<file path="config.mk">
export PLATFORM = asap7
export DESIGN_NAME = nrf_spi_responder
export DESIGN_NICKNAME = d
export VERILOG_FILES = /design/src/rtl/nrf_cmd_pkg.sv /design/src/rtl/spi_sync_edge.sv /design/src/rtl/nrf_spi_responder.sv
export SDC_FILE = /design/constraint.sdc
export NUM_CORES = 1
export LEC_CHECK = 0
export BUFFER_PORTS_ARGS = -buffer_cell BUFx4_ASAP7_75t_R
export CAP_MARGIN = 20
export CORE_AREA = 1 1 13.3 13.5
export CORNER = BC
export CTS_CLUSTER_DIAMETER = 20
export CTS_CLUSTER_SIZE = 8
export DETAILED_ROUTE_END_ITERATION = 10
export DIE_AREA = 0 0 14.3 14.5
export GPL_ROUTABILITY_DRIVEN = 1
export HOLD_SLACK_MARGIN = 5.0
export PLACE_DENSITY = 0.86
export SYNTH_ARGS = -nofsm -noshare
export SYNTH_HDL_FRONTEND = slang
export SYNTH_SLANG_ARGS = --single-unit
</file>
<file path="constraint.sdc">
# times in ps, capacitances in fF
create_clock -name clk_in -period 430 [get_ports clk_in]
set_input_delay 64.5 -clock clk_in [delete_from_list [all_inputs] [get_ports clk_in]]
set_output_delay 64.5 -clock clk_in [all_outputs]
set_load 1 [all_outputs]
</file>
<file path="src/rtl/nrf_cmd_pkg.sv">
// Shared nRF24L01 command-interface definitions: opcodes, register map,
// reset values and the responder state enumeration.
package nrf_cmd_pkg;

    localparam logic [2:0] OP_R_REGISTER   = 3'b000;
    localparam logic [2:0] OP_W_REGISTER   = 3'b001;
    localparam logic [7:0] OP_R_RX_PAYLOAD = 8'h61;
    localparam logic [7:0] OP_W_TX_PAYLOAD = 8'hA0;
    localparam logic [7:0] OP_FLUSH_TX     = 8'hE1;
    localparam logic [7:0] OP_FLUSH_RX     = 8'hE2;
    localparam logic [7:0] OP_NOP          = 8'hFF;

    localparam logic [4:0] ADDR_CONFIG     = 5'h00;
    localparam logic [4:0] ADDR_EN_AA      = 5'h01;
    localparam logic [4:0] ADDR_EN_RXADDR  = 5'h02;
    localparam logic [4:0] ADDR_SETUP_AW   = 5'h03;
    localparam logic [4:0] ADDR_SETUP_RETR = 5'h04;
    localparam logic [4:0] ADDR_RF_CH      = 5'h05;
    localparam logic [4:0] ADDR_RF_SETUP   = 5'h06;
    localparam logic [4:0] ADDR_STATUS     = 5'h07;

    localparam int NUM_REGS = 8;

    localparam logic [7:0] RST_EN_AA      = 8'h3F;
    localparam logic [7:0] RST_EN_RXADDR  = 8'h03;
    localparam logic [7:0] RST_SETUP_AW   = 8'h03;
    localparam logic [7:0] RST_SETUP_RETR = 8'h03;
    localparam logic [7:0] RST_RF_CH      = 8'h02;
    localparam logic [7:0] RST_RF_SETUP   = 8'h0E;

    typedef enum logic [2:0] {
        ST_IDLE,
        ST_CMD,
        ST_DATA_RD,
        ST_DATA_WR,
        ST_DATA_PL,
        ST_IGNORE
    } state_e;

    // Entry 7 is STATUS, which is built from live flags rather than stored.
    function automatic logic [7:0] reg_reset_val(input logic [2:0] addr,
                                                 input logic [7:0] config_rst);
        case (addr)
            3'd0:    return config_rst;
            3'd1:    return RST_EN_AA;
            3'd2:    return RST_EN_RXADDR;
            3'd3:    return RST_SETUP_AW;
            3'd4:    return RST_SETUP_RETR;
            3'd5:    return RST_RF_CH;
            3'd6:    return RST_RF_SETUP;
            default: return 8'h00;
        endcase
    endfunction

    function automatic logic [7:0] status_byte(input logic rx_dr, input logic tx_full);
        return {1'b0, rx_dr, 2'b00, (rx_dr ? 3'b000 : 3'b111), tx_full};
    endfunction

endpackage

</file>
<file path="src/rtl/spi_sync_edge.sv">
// Multi-flop synchroniser with registered rising/falling edge pulses,
// used for the SPI clock.
module spi_sync_edge #(
    parameter int   STAGES  = 2,
    parameter logic RST_VAL = 1'b0
) (
    input  logic clk,
    input  logic rst,
    input  logic d_i,
    output logic sync_o,
    output logic rise_o,
    output logic fall_o
);

    logic [STAGES-1:0] chain_q;
    logic              prev_q;
    logic              rise_q;
    logic              fall_q;

    always_ff @(posedge clk or posedge rst) begin
        if (rst) begin
            chain_q <= {STAGES{RST_VAL}};
            prev_q  <= RST_VAL;
            rise_q  <= 1'b0;
            fall_q  <= 1'b0;
        end else begin
            chain_q <= {chain_q[STAGES-2:0], d_i};
            prev_q  <= chain_q[STAGES-1];
            rise_q  <= chain_q[STAGES-1] & ~prev_q;
            fall_q  <= ~chain_q[STAGES-1] & prev_q;
        end
    end

    assign sync_o = chain_q[STAGES-1];
    assign rise_o = rise_q;
    assign fall_o = fall_q;

endmodule

</file>
<file path="src/rtl/nrf_spi_responder.sv">
// SPI mode-0 slave emulating the nRF24L01 command interface: 8-entry
// register file, single-byte TX/RX payloads and STATUS on every command byte.
module nrf_spi_responder
    import nrf_cmd_pkg::*;
#(
    parameter int         SYNC_STAGES = 2,
    parameter logic [7:0] CONFIG_RST  = 8'h08
) (
    input  logic       clk_in,
    input  logic       rst,
    input  logic       csn,
    input  logic       sck,
    input  logic       mosi,
    output logic       miso,
    input  logic       ce,
    input  logic [7:0] rx_payload_in,
    input  logic       rx_payload_load,
    input  logic       tx_ack,
    output logic [7:0] payload_out,
    output logic       payload_valid,
    output logic [7:0] cfg_out,
    output logic       ce_sync
);

    // Plain synchronisers; csn idles high so it resets high to avoid a false frame start.
    localparam logic [2:0] SYNC_RST = 3'b001;

    logic [2:0] async_in;
    logic [2:0] sync_out;
    assign async_in = {ce, mosi, csn};

    genvar gi;
    generate
        for (gi = 0; gi < 3; gi++) begin : g_sync
            logic [SYNC_STAGES-1:0] chain_q;
            always_ff @(posedge clk_in or posedge rst) begin
                if (rst) chain_q <= {SYNC_STAGES{SYNC_RST[gi]}};
                else     chain_q <= {chain_q[SYNC_STAGES-2:0], async_in[gi]};
            end
            assign sync_out[gi] = chain_q[SYNC_STAGES-1];
        end
    endgenerate

    logic csn_s, mosi_s;
    assign csn_s   = sync_out[0];
    assign mosi_s  = sync_out[1];
    assign ce_sync = sync_out[2];

    logic sck_s, sck_rise, sck_fall;
    spi_sync_edge #(.STAGES(SYNC_STAGES), .RST_VAL(1'b0)) u_sck_sync (
        .clk    (clk_in),
        .rst    (rst),
        .d_i    (sck),
        .sync_o (sck_s),
        .rise_o (sck_rise),
        .fall_o (sck_fall)
    );

    logic csn_prev_q;
    logic csn_fall;
    assign csn_fall = csn_prev_q & ~csn_s;

    state_e     state_q, state_d;
    logic [2:0] bit_cnt_q, bit_cnt_d;
    logic [6:0] shin_q, shin_d;
    logic [7:0] shout_q, shout_d;
    logic       miso_q, miso_d;
    logic [4:0] addr_q, addr_d;
    logic       rxrd_q, rxrd_d;

    logic [7:0] regs_q [NUM_REGS];
    logic [7:0] rx_byte_q;
    logic       rx_dr_q, rx_dr_d;
    logic       tx_full_q, tx_full_d;
    logic [7:0] payload_q;
    logic       payload_valid_q;

    logic [7:0] byte_in;
    logic [7:0] status_now;
    logic [7:0] rd_val;
    logic       wr_commit, pl_commit, flush_tx, clr_rx;
    logic       reg_we, w1c_clr;

    assign byte_in    = {shin_q, mosi_s};
    assign status_now = status_byte(rx_dr_q, tx_full_q);

    always_comb begin
        rd_val = 8'h00;
        if (byte_in[4:3] == 2'b00) begin
            rd_val = (byte_in[2:0] == ADDR_STATUS[2:0]) ? status_now : regs_q[byte_in[2:0]];
        end
    end

    always_comb begin
        state_d   = state_q;
        bit_cnt_d = bit_cnt_q;
        shin_d    = shin_q;
        shout_d   = shout_q;
        miso_d    = miso_q;
        addr_d    = addr_q;
        rxrd_d    = rxrd_q;
        wr_commit = 1'b0;
        pl_commit = 1'b0;
        flush_tx  = 1'b0;
        clr_rx    = 1'b0;

        if (csn_s) begin
            state_d = ST_IDLE;
            miso_d  = 1'b0;
        end else if (state_q == ST_IDLE) begin
            miso_d = 1'b0;
            if (csn_fall) begin
                state_d   = ST_CMD;
                shout_d   = status_now;
                miso_d    = status_now[7];
                bit_cnt_d = 3'd0;
            end
        end else if (sck_rise) begin
            shin_d    = byte_in[6:0];
            bit_cnt_d = bit_cnt_q + 3'd1;
            if (bit_cnt_q == 3'd7) begin
                // Byte boundary: the next outgoing byte is loaded here and
                // its bit 7 goes out on the following falling edge.
                shout_d = 8'h00;
                state_d = ST_IGNORE;
                case (state_q)
                    ST_CMD: begin
                        rxrd_d = 1'b0;
                        if (byte_in[7:5] == OP_R_REGISTER) begin
                            state_d = ST_DATA_RD;
                            shout_d = rd_val;
                        end else if (byte_in[7:5] == OP_W_REGISTER) begin
                            state_d = ST_DATA_WR;
                            addr_d  = byte_in[4:0];
                        end else if (byte_in == OP_R_RX_PAYLOAD) begin
                            state_d = ST_DATA_RD;
                            shout_d = rx_byte_q;
                            rxrd_d  = 1'b1;
                        end else if (byte_in == OP_W_TX_PAYLOAD) begin
                            state_d = ST_DATA_PL;
                        end else if (byte_in == OP_FLUSH_TX) begin
                            flush_tx = 1'b1;
                        end else if (byte_in == OP_FLUSH_RX) begin
                            clr_rx = 1'b1;
                        end
                    end
                    ST_DATA_RD: clr_rx    = rxrd_q;
                    ST_DATA_WR: wr_commit = 1'b1;
                    ST_DATA_PL: pl_commit = 1'b1;
                    default:    ;
                endcase
            end
        end else if (sck_fall) begin
            if (bit_cnt_q == 3'd0) begin
                miso_d = shout_q[7];
            end else begin
                shout_d = {shout_q[6:0], 1'b0};
                miso_d  = shout_q[6];
            end
        end
    end

    assign reg_we  = wr_commit && (addr_q[4:3] == 2'b00) && (addr_q[2:0] != ADDR_STATUS[2:0]);
    assign w1c_clr = wr_commit && (addr_q == ADDR_STATUS) && byte_in[6];

    // A load in the same cycle as any clear wins, as does a payload commit over tx_ack.
    always_comb begin
        rx_dr_d = rx_dr_q;
        if (clr_rx || w1c_clr) rx_dr_d = 1'b0;
        if (rx_payload_load)   rx_dr_d = 1'b1;
        tx_full_d = tx_full_q;
        if (flush_tx || tx_ack) tx_full_d = 1'b0;
        if (pl_commit)          tx_full_d = 1'b1;
    end

    always_ff @(posedge clk_in or posedge rst) begin
        if (rst) begin
            state_q    <= ST_IDLE;
            bit_cnt_q  <= 3'd0;
            shin_q     <= 7'd0;
            shout_q    <= 8'h00;
            miso_q     <= 1'b0;
            addr_q     <= 5'd0;
            rxrd_q     <= 1'b0;
            csn_prev_q <= 1'b1;
        end else begin
            state_q    <= state_d;
            bit_cnt_q  <= bit_cnt_d;
            shin_q     <= shin_d;
            shout_q    <= shout_d;
            miso_q     <= miso_d;
            addr_q     <= addr_d;
            rxrd_q     <= rxrd_d;
            csn_prev_q <= csn_s;
        end
    end

    always_ff @(posedge clk_in or posedge rst) begin
        if (rst) begin
            for (int i = 0; i < NUM_REGS; i++) begin
                regs_q[i] <= reg_reset_val(3'(i), CONFIG_RST);
            end
            rx_byte_q       <= 8'h00;
            rx_dr_q         <= 1'b0;
            tx_full_q       <= 1'b0;
            payload_q       <= 8'h00;
            payload_valid_q <= 1'b0;
        end else begin
            if (reg_we) regs_q[addr_q[2:0]] <= byte_in;
            if (rx_payload_load) rx_byte_q <= rx_payload_in;
            if (pl_commit) payload_q <= byte_in;
            rx_dr_q         <= rx_dr_d;
            tx_full_q       <= tx_full_d;
            payload_valid_q <= pl_commit;
        end
    end

    assign miso          = miso_q;
    assign payload_out   = payload_q;
    assign payload_valid = payload_valid_q;
    assign cfg_out       = regs_q[0];

endmodule

</file>
==> impl_metrics.env, run 1 <==
export IMPL_outcome="finished, final reports clean"
export IMPL_critPathArrivalTime_ps=328
export IMPL_yosys_area_top_type="DFFASRHQNx1"
export IMPL_layout_filler_cells=709
export IMPL_drt_iter0_markers=152
export IMPL_total_switching_power_uw=414
export IMPL_p_clk_share_pct=40.4
export IMPL_hold_path_class="in2reg"
export IMPL_gr_usage_all_layers_pct=10.9
export IMPL_ys_seq_elements=115
export IMPL_clk_insertion_delay_late_ps=62
export IMPL_dp_hpwl_um=1250
export IMPL_placement_setup_worst_slack_ps=157
export IMPL_timing_hold_ws_ps=18.2
export IMPL_core_rowCount=46
export IMPL_tritoncts="done"
export IMPL_worst_path_stages=5
export IMPL_crit_fanout=15
export IMPL_timing_final_crit_share_pct=65.9
export IMPL_io_pins=35
export IMPL_timing_clock_skew_ps=3.38
export IMPL_critical_path_top_delay_family="simple AND/OR/NAND/NOR gates"
export IMPL_share_seq_of_total_power_pct=32.9
export IMPL_setup_worst_path_end_class="flop"
export IMPL_route_detailed_drc=0
export IMPL_cpMaxStageDelayCell="DFFASRHQNx1"
export IMPL_h_tree_depth=4
export IMPL_antenna_violating_nets_post_route=0
export IMPL_netlist_top_cells_area="DFFASRHQNx1, OA21x2, NAND2x1"
export IMPL_setup_violations_final=0
export IMPL_worst_setup_path_startpoint="state_q[1]$_DFFE_PP0P_"
export IMPL_worstSetupPathType="reg2reg"
export IMPL_die_width_um=14.3
export IMPL_worst_ir_drop_vdd_mv=4.23
export IMPL_critical_path_max_stage_delay_ps=68
export IMPL_post_synth_top_count_cell="DFFASRHQNx1"
export IMPL_fin_setup_tns_ps=0
export IMPL_grt_setup_unrepaired="false"
export IMPL_power_density_nw_per_um2=11700
export IMPL_grt_max_degree=54
export IMPL_drt_first_pass_iters=4
export IMPL_layout_min_cycle_time_ps=284
export IMPL_clock_sinks=115
export IMPL_holdBufCountCts=0
export IMPL_syn_avg_cell_area_um2=0.148
export IMPL_timing_rr_start="state_q[1]$_DFFE_PP0P_"
export IMPL_critical_path_n_buffers_inverters=0
export IMPL_synth_top_area_share_pct=49.0
export IMPL_cp_data_required_time_ps=474
export IMPL_postCtsSetupBuffers=0
export IMPL_fraction_of_registers_with_async_set_or_reset_after_synthesis_pct=100
export IMPL_worst_pin_slew_ps=156
export IMPL_gpl_final_weighted_congestion=0.597
export IMPL_mapped_area_um2=89.0
export IMPL_cell_count_after_placement=796
export IMPL_routed_wire_length_per_instance_um=2.13
export IMPL_placement_io_buffers=34
export IMPL_comb_power_share_pct=26.7
export IMPL_drv_cap=0
export IMPL_worstHoldStart="mosi"
export IMPL_hold_violations=0
export IMPL_postLayoutSetupSlackWorst_ps=146
export IMPL_holdPathStages=2
export IMPL_wl_um=1770
export IMPL_yosys_cell_types_count=36
export IMPL_warnings_from_yosys=1
export IMPL_area_growth_syn_to_fin_pct=13.4
export IMPL_clock_transition_at_path_regs_ps=10
export IMPL_detailroute_via_count=6040
export IMPL_cts_inserted_buffers=17
export IMPL_total_leakage_power_uw=0.0483
export IMPL_final_area_um2=101
export IMPL_maxClockFrequency_ghz=3.53
export IMPL_vias_per_cell=7.28
export IMPL_finalMaxSlewViolations=0
export IMPL_fin_cells=830
export IMPL_cts_resized_gates=0
export IMPL_chipHeight_um=14.5
export IMPL_worst_path_cell_chain="AND3x1 -> OR4x2 -> OR4x1 -> AND2x2 -> AOI21x1"
export IMPL_normalized_max_slew_margin_pct=51.3
export IMPL_fin_nets=743
export IMPL_intPower_uw=768
export IMPL_first_global_vias=5645
export IMPL_global_route_overflow_total=0
export IMPL_synth_common_cells="DFFASRHQNx1, NAND2x1, OA21x2"
export IMPL_placeableCoreArea_um2=152
export IMPL_yosysSeqAreaShare_pct=49.0
export IMPL_rr_worst_depth=5
export IMPL_drive_gt1_share_pct=28.7
export IMPL_post_dp_cell_area_um2=95.5
export IMPL_grt_first_pass_wirelength_um=2860
export IMPL_postSynth_topFlopCell="DFFASRHQNx1"
export IMPL_postSynthCellCount=602
export IMPL_switching_share_pct=35.0
export IMPL_clk_path_buf_depth=2
export IMPL_worstSetupStartpointType="flop"
export IMPL_die_area_um2=207
export IMPL_clock_root_cell="BUFx4"
export IMPL_insertedDiodeCount=0
export IMPL_floorplan_initialDensity_pct=58.5
[metrics by stage]
stage               total power [µW]  util, %
detailed placement               703     62.7
global route                    1210     66.3
CTS                             1180     66.1
global placement                 696     62.7
floorplan                        668        -
finish                          1180     66.3
[layout by cell type (no fill, tap or decap), drive strengths merged, types with 3 or more instances in the layout]
cell         n
AO21        22
OA211       20
TIEHI      115
INV         69
OR4         20
AND2        19
OR5          4
AND4         4
AO221        3
OR2          6
DFFASRHQN  115
NOR2        13
AO32         3
OA21        82
AO211        4
OR3         32
AOI22        5
AOI21        9
BUF         71
AND3         7
OAI21        8
AOI211       3
NAND2       94
[layer usage]
layer	track usage, %	wire length [µm]	vias to the layer above	share of wire (%)
M5	3.35	52	4	2.9
M2	23.2	534	3259	30
M4	3.92	256	75	14
M1	-	-	2155	-
M3	22.9	923	547	52
M7	0	0	-	0
M6	0	1	0	0.057
[worst reg2reg max path: cells and delay by family, from the launching register on]
family | cells | stage delay (ps)
AO/OA/AOI/OAI | 1 | 10
flip-flops | 1 | 68
AND/OR/NAND/NOR | 4 | 189
[cells by family after synthesis]
kind of cell,Yosys count,synth area share [%]
flops,115,49.0
compound gates,166,21.2
other cells,1,0.0491
buf+inv,118,9.16
simple gates,202,20.6
[worst paths after layout]
check                                                 endpoint  slack (ps)
worst max-delay path                    regs_q[22]$_DFFE_PP0P_         146
worst min-delay path            g_sync[1].chain_q[0]$_DFF_PP0_          18
worst max register to register          regs_q[22]$_DFFE_PP0P_         146
worst min register to register  g_sync[0].chain_q[1]$_DFF_PP1_          31
max in group asynchronous               regs_q[50]$_DFFE_PP1P_         285
min in group asynchronous           payload_out[7]$_DFFE_PP0P_          23
[power groups by stage]
stage          combinational, µW  clock [µW]  sequential [µW]
6_report                     316         478              389
5_1_grt                      328         495              392
4_1_cts                      312         481              387
3_5_place_dp                 311           0              392
3_3_place_gp                 306           0              391
2_1_floorplan                311           0              357
[registers in the layout (all words and copies together), names as in the netlist, 3 cells and up]
signal,count
cfg_out,8
state_q,3
rx_byte_q,8
payload_out,8
bit_cnt_q,3
shin_q,7
shout_q,8
addr_q,5
g_sync.chain_q,6
regs_q,48
[cell type report]
cell class / count / area, µm² / share of cell area, %
inverter: 67 / 2.97 / 2.95
clock inverter: 2 / 0.146 / 0.144
sequential: 115 / 43.6 / 43.2
timing repair buffer: 43 / 4.26 / 4.22
tie: 115 / 5.03 / 4.98
clock buffer: 28 / 5.02 / 4.97
multi-input combinational: 368 / 37.2 / 36.9
tap: 92 / 2.68 / 2.66
No activity file was read; power rests on OpenSTA's default activity.
==> run 2, diff against run 1 <==
--- a/config.mk
+++ b/config.mk
@@ -7,15 +7,15 @@
 export LEC_CHECK = 0
 export BUFFER_PORTS_ARGS = -buffer_cell BUFx4_ASAP7_75t_R
 export CAP_MARGIN = 20
-export CORE_AREA = 1 1 13.3 13.5
+export CORE_AREA = 1 1 13.9 14.1
 export CORNER = BC
 export CTS_CLUSTER_DIAMETER = 20
 export CTS_CLUSTER_SIZE = 8
 export DETAILED_ROUTE_END_ITERATION = 10
-export DIE_AREA = 0 0 14.3 14.5
+export DIE_AREA = 0 0 14.9 15.1
 export GPL_ROUTABILITY_DRIVEN = 1
 export HOLD_SLACK_MARGIN = 5.0
-export PLACE_DENSITY = 0.86
+export PLACE_DENSITY = 0.82
 export SYNTH_ARGS = -nofsm -noshare
 export SYNTH_HDL_FRONTEND = slang
 export SYNTH_SLANG_ARGS = --single-unit
==> constraint.sdc (replaced) <==
# times in ps, capacitances in fF
create_clock -name clk_in -period 230 [get_ports clk_in]
set_input_delay 34.5 -clock clk_in [delete_from_list [all_inputs] [get_ports clk_in]]
set_output_delay 34.5 -clock clk_in [all_outputs]
set_load 1 [all_outputs]
==> run 2 against run 1 <==
Register-to-register slack lost 140 ps. Sequential cell count is the same. Clock skew grew 0.70 ps. Global-route usage shrank 0.88 points. Die area grew 8.5%. First-iteration DRC count shrank 32%. Count of clock-buffer cells in the layout shrank 1. Critical path type unchanged. Largest cell class unchanged.
==> impl_metrics.env, run 2 (synthesized netlist as in run 1, its figures left out) <==
export IMPL_clk_path_buf_depth=2
export IMPL_layout_min_cycle_time_ps=222
export IMPL_area_growth_syn_to_fin_pct=20.2
export IMPL_fin_nets=809
export IMPL_timing_clock_skew_ps=4.08
export IMPL_holdBufCountCts=33
export IMPL_gpl_final_weighted_congestion=0.558
export IMPL_detailroute_via_count=6188
export IMPL_crit_fanout=15
export IMPL_cts_resized_gates=0
export IMPL_tritoncts="done"
export IMPL_routed_wire_length_per_instance_um=1.97
export IMPL_drt_iter0_markers=103
export IMPL_maxClockFrequency_ghz=4.51
export IMPL_drt_first_pass_iters=4
export IMPL_normalized_max_slew_margin_pct=71.0
export IMPL_chipHeight_um=15.1
export IMPL_io_pins=35
export IMPL_floorplan_initialDensity_pct=53.4
export IMPL_clock_transition_at_path_regs_ps=10
export IMPL_insertedDiodeCount=0
export IMPL_fin_setup_tns_ps=0
export IMPL_first_global_vias=5688
export IMPL_layout_common_cells="DFFASRHQNx1, TIEHIx1, NAND2x1, OA21x2, INVx1"
export IMPL_power_density_nw_per_um2=21800
export IMPL_gr_usage_all_layers_pct=10.0
export IMPL_setup_worst_path_end_class="flop"
export IMPL_die_area_um2=225
export IMPL_clock_sinks=115
export IMPL_setup_violations_final=0
export IMPL_total_leakage_power_uw=0.0541
export IMPL_largest_register_ffs=48
export IMPL_cp_data_required_time_ps=276
export IMPL_timing_final_crit_share_pct=96.4
export IMPL_vias_per_cell=6.86
export IMPL_post_dp_cell_area_um2=99.2
export IMPL_clock_root_cell="BUFx4"
export IMPL_placement_io_buffers=34
export IMPL_h_tree_depth=4
export IMPL_grt_max_degree=34
export IMPL_worstSetupStartpointType="flop"
export IMPL_grt_setup_unrepaired="false"
export IMPL_m4_wirelength_um=197
export IMPL_detailroute_wirelength_m3_um=946
export IMPL_final_area_um2=107
export IMPL_drv_cap=0
export IMPL_grt_first_pass_wirelength_um=2880
export IMPL_finalMaxSlewViolations=0
export IMPL_hold_violations=0
export IMPL_clk_insertion_delay_late_ps=62
export IMPL_dp_hpwl_um=1270
export IMPL_global_route_overflow_total=0
export IMPL_postCtsSetupBuffers=0
export IMPL_worst_pin_slew_ps=92.8
export IMPL_route_detailed_drc=0
export IMPL_hold_path_class="in2reg"
export IMPL_core_rowCount=48
export IMPL_worst_ir_drop_vdd_mv=7.53
export IMPL_critPathArrivalTime_ps=268
export IMPL_placeableCoreArea_um2=167
export IMPL_drive_gt1_share_pct=34.7
export IMPL_worstSetupPathType="reg2reg"
export IMPL_wirelength_m2_um=600
export IMPL_antenna_violating_nets_post_route=0
export IMPL_cts_inserted_buffers=17
export IMPL_wl_um=1770
export IMPL_largest_register="regs_q"
export IMPL_layout_filler_cells=795
export IMPL_outcome="finished, final reports clean"
export IMPL_die_width_um=14.9
-- run 2: cell count changes in the layout (fill, tap and decap cells not counted), sizes merged --
cell	before	now
INV	69	72
BUF	71	136
-- run 2: layer usage --
| layer | vias up | GRT usage [%] | share of wire (%) |
|---|---|---|---|
| M7 | - | 0 | 0 |
| M6 | 0 | 0 | 0 |
| M5 | 0 | 2.35 | 1.6 |
| M4 | 43 | 2.53 | 11 |
| M3 | 450 | 21.3 | 53 |
| M2 | 3406 | 22.6 | 34 |
| M1 | 2289 | - | - |
-- run 2: layout make-up --
type                    instances  area, µm²  area share [%]
clock buffers                  27       5.00            4.67
clock inverters                 5      0.423           0.395
inverters                      67       2.97            2.78
multi-input cells             368       37.2            34.8
flip-flops and latches        115       43.6            40.7
well taps                      96       2.80            2.62
tie cells                     115       5.03            4.70
repair buffers                109       9.96            9.31
-- run 2: worst max-delay path, stage by stage, from the launching register on --
cell	delay [ps]
DFFASRHQNx1	43
OR3x1	28
OR4x2	47
OR4x1	30
BUFx3	23
NAND2x1	13
OA21x2	17
-- run 2: worst paths after layout --
kind	start	endpoint	slack (ps)	cells after the start
hold / removal	tx_ack	tx_full_q$_DFFE_PP0P_	9	4
max in group asynchronous	rst	rx_dr_q$_DFFE_PP0P_	125	6
setup reg to reg	bit_cnt_q[0]$_DFFE_PP0P_	regs_q[23]$_DFFE_PP0P_	8	6
hold reg to reg	g_sync[2].chain_q[0]$_DFF_PP0_	g_sync[2].chain_q[1]$_DFF_PP0_	32	1
setup / recovery	bit_cnt_q[0]$_DFFE_PP0P_	regs_q[23]$_DFFE_PP0P_	8	6
min in group asynchronous	rst	payload_out[3]$_DFFE_PP0P_	16	4
-- run 2: power breakdown --
| group | switching, µW | leakage (µW) | internal [µW] |
|---|---|---|---|
| Clock | 321 | 0.00498 | 610 |
| Combinational | 428 | 0.0370 | 309 |
| Sequential | 65.0 | 0.0122 | 600 |
| Total | 814 | 0.0541 | 1520 |
-- run 2: metrics by stage --
stage	power [µW]	hold slack, ps	utilization [%]	setup slack (ps)	cells
2_1_floorplan	1250	24.5	-	0.515	716
3_3_place_gp	1380	31.2	59.5	19.2	837
3_5_place_dp	1390	31.3	59.5	15.3	837
4_1_cts	2330	7.71	64.2	11.5	902
5_1_grt	2400	5.63	64.2	5.23	902
6_report	2330	8.56	64.2	8.20	902
==> run 3, diff against run 2 <==
--- a/config.mk
+++ b/config.mk
@@ -15,7 +15,7 @@
 export DIE_AREA = 0 0 14.9 15.1
 export GPL_ROUTABILITY_DRIVEN = 1
 export HOLD_SLACK_MARGIN = 5.0
-export PLACE_DENSITY = 0.82
+export PLACE_DENSITY = 0.74
 export SYNTH_ARGS = -nofsm -noshare
 export SYNTH_HDL_FRONTEND = slang
 export SYNTH_SLANG_ARGS = --single-unit
==> run 3 against run 2 <==
Count of clock-buffer cells in the layout is 3 lower. Global-route usage hardly changed. Final area is 0.41% lower. Total power is 0.66% lower. Sequential power hardly changed. Routed wire length is 0.17% lower. Sequential share of layout area is 0.17 points higher. Worst setup slack worse by 2.6 ps. Largest cell class unchanged. Largest power group unchanged. Highest routed layer unchanged.
==> impl_metrics.env, run 3 (synthesized netlist as in run 1, its figures left out) <==
export IMPL_outcome="finished, final reports clean"
export IMPL_layout_core_utilization_pct=64.0
export IMPL_drt_iter0_markers=127
export IMPL_grtUsagem2_pct=22.7
export IMPL_total_leakage_power_uw=0.0536
export IMPL_hold_violations=0
export IMPL_area_occupied_by_multi_input_gates_um2=37.2
export IMPL_antenna_violating_nets_post_route=0
export IMPL_internal_reg_to_reg_setup_slack_ps=6
export IMPL_hold_path_class="in2reg"
export IMPL_share_seq_of_total_power_pct=28.5
export IMPL_placement_io_buffers=34
export IMPL_hold_path_endpoint="tx_full_q$_DFFE_PP0P_"
export IMPL_dp_hpwl_um=1270
export IMPL_grt_max_degree=29
export IMPL_setup_worst_path_end_class="flop"
export IMPL_worst_ir_drop_vdd_mv=8.11
export IMPL_switching_share_pct=35.0
export IMPL_clock_sinks=115
export IMPL_area_growth_syn_to_fin_pct=19.7
export IMPL_tritoncts="done"
export IMPL_drive_gt1_share_pct=34.3
export IMPL_drt_first_pass_iters=4
export IMPL_insertedDiodeCount=0
export IMPL_clk_path_buf_depth=2
export IMPL_finalPower_uw=2320
export IMPL_timing_final_crit_share_pct=97.6
export IMPL_comb_power_share_pct=31.9
export IMPL_die_width_um=14.9
export IMPL_grt_setup_unrepaired="false"
export IMPL_wl_um=1770
export IMPL_clock_root_cell="BUFx4"
export IMPL_critPathArrivalTime_ps=270
export IMPL_routed_wire_length_per_instance_um=1.97
export IMPL_placeableCoreArea_um2=167
export IMPL_detailroute_wirelength_m3_um=937
export IMPL_clk_insertion_delay_late_ps=61
export IMPL_chipHeight_um=15.1
export IMPL_timing_clock_skew_ps=4.04
export IMPL_normalized_max_slew_margin_pct=69.9
export IMPL_largest_register_ffs=48
export IMPL_largest_register="regs_q"
export IMPL_gpl_final_weighted_congestion=0.586
export IMPL_clock_transition_at_path_regs_ps=12
export IMPL_crit_fanout=15
export IMPL_wirelength_m2_um=621
export IMPL_ff_latch_area_um2=43.6
export IMPL_p_clk_share_pct=39.5
export IMPL_rr_worst_depth=6
export IMPL_total_switching_power_uw=812
export IMPL_cell_count_after_placement=834
export IMPL_h_tree_depth=4
export IMPL_globalRoutem4Util_pct=2.60
export IMPL_layout_common_cells="DFFASRHQNx1, TIEHIx1, NAND2x1, OA21x2, INVx1"
export IMPL_power_density_nw_per_um2=21800
export IMPL_floorplan_initialDensity_pct=53.4
export IMPL_drv_cap=0
export IMPL_globalRoute_busiestLayer="M2"
export IMPL_cp_data_required_time_ps=276
export IMPL_route_detailed_drc=0
export IMPL_detailroute_via_count=6104
export IMPL_worstHoldStart="tx_ack"
export IMPL_global_route_overflow_total=0
export IMPL_fin_cells=897
export IMPL_maxClockFrequency_ghz=4.46
export IMPL_global_route_usage_m3_pct=21.3
export IMPL_holdPathStages=4
export IMPL_fin_nets=806
export IMPL_vias_per_cell=6.80
export IMPL_final_area_um2=107
export IMPL_post_dp_cell_area_um2=98.8
export IMPL_finalMaxSlewViolations=0
export IMPL_worst_pin_slew_ps=96.3
export IMPL_core_rowCount=48
export IMPL_worstSetupPathType="reg2reg"
export IMPL_layout_filler_cells=857
export IMPL_cts_inserted_buffers=17
export IMPL_io_pins=35
export IMPL_worstSetupStartpointType="flop"
export IMPL_layout_min_cycle_time_ps=224
export IMPL_gr_usage_all_layers_pct=10.0
export IMPL_setup_violations_final=0
export IMPL_grt_first_pass_wirelength_um=2880
export IMPL_fin_setup_tns_ps=0
export IMPL_intPower_uw=1510
export IMPL_timing_rr_start="bit_cnt_q[2]$_DFFE_PP0P_"
export IMPL_first_global_vias=5669
export IMPL_m4_wirelength_um=184
export IMPL_die_area_um2=225
export IMPL_reg2reg_to="regs_q[23]$_DFFE_PP0P_"
==> run 3: cell types whose count changed in the layout (fill, tap and decap cells not counted), sizes merged <==
cell / change
BUF: -6
INV: +1
==> run 3: final cells by class <==
class	count	share of cell area [%]
clock buffers	24	4.53
repair buffers	106	9.04
clock inverters	6	0.452
inverters	67	2.79
well taps	96	2.63
tie cells	115	4.72
multi-input cells	368	34.9
flip-flops and latches	115	40.9
==> run 3: through the flow <==
stage	hold WS [ps]	setup slack [ps]
after floorplan	24.5	0.515
after global placement	31.1	16.1
after detailed placement	31.1	13.9
after CTS	7.27	9.92
after global routing	6.25	1.15
final	7.74	5.56
==> run 3: metal layers <==
metal	up-vias	share of wire (%)
M5	0	1.6
M3	383	53
M6	0	0
M1	2281	-
M4	32	10
M7	-	0
M2	3408	35
==> run 3: worst max path at each step <==
| stage | endpoint | slack [ps] | cells after the start | from |
|---|---|---|---|---|
| finish | regs_q[23]$_DFFE_PP0P_ | 6 | 6 | bit_cnt_q[2]$_DFFE_PP0P_ |
| global route | regs_q[33]$_DFFE_PP1P_ | 1 | 6 | bit_cnt_q[2]$_DFFE_PP0P_ |
| CTS | regs_q[17]$_DFFE_PP1P_ | 10 | 6 | bit_cnt_q[1]$_DFFE_PP0P_ |
| detailed placement | regs_q[17]$_DFFE_PP1P_ | 14 | 6 | bit_cnt_q[1]$_DFFE_PP0P_ |
| global placement | cfg_out[2]$_DFFE_PP0P_ | 16 | 6 | bit_cnt_q[1]$_DFFE_PP0P_ |
| floorplan | regs_q[42]$_DFFE_PP0P_ | 0.5 | 8 | state_q[2]$_DFFE_PP0P_ |
==> run 3: timing repair <==
action,4_1_cts,5_1_grt
resized for setup,0,0
setup buffers,0,0
hold buffers,33,0
hold endpoints to repair,38,0
==> run 3: worst max-delay path, cell delays in order, from the launching register on <==
cell and delay (ps):
DFFASRHQNx1 43, OR3x1 28, OR4x2 46, OR4x1 30, BUFx3 23, NAND2x1 13, OA21x2 17
==> run 3: power groups by stage <==
stage / Sequential [µW] / Clock (µW) / Combinational (µW)
after floorplan: 667 / 0 / 581
after global placement: 671 / 0 / 715
after detailed placement: 672 / 0 / 724
after CTS: 662 / 923 / 737
after global routing: 666 / 945 / 772
final: 662 / 917 / 740
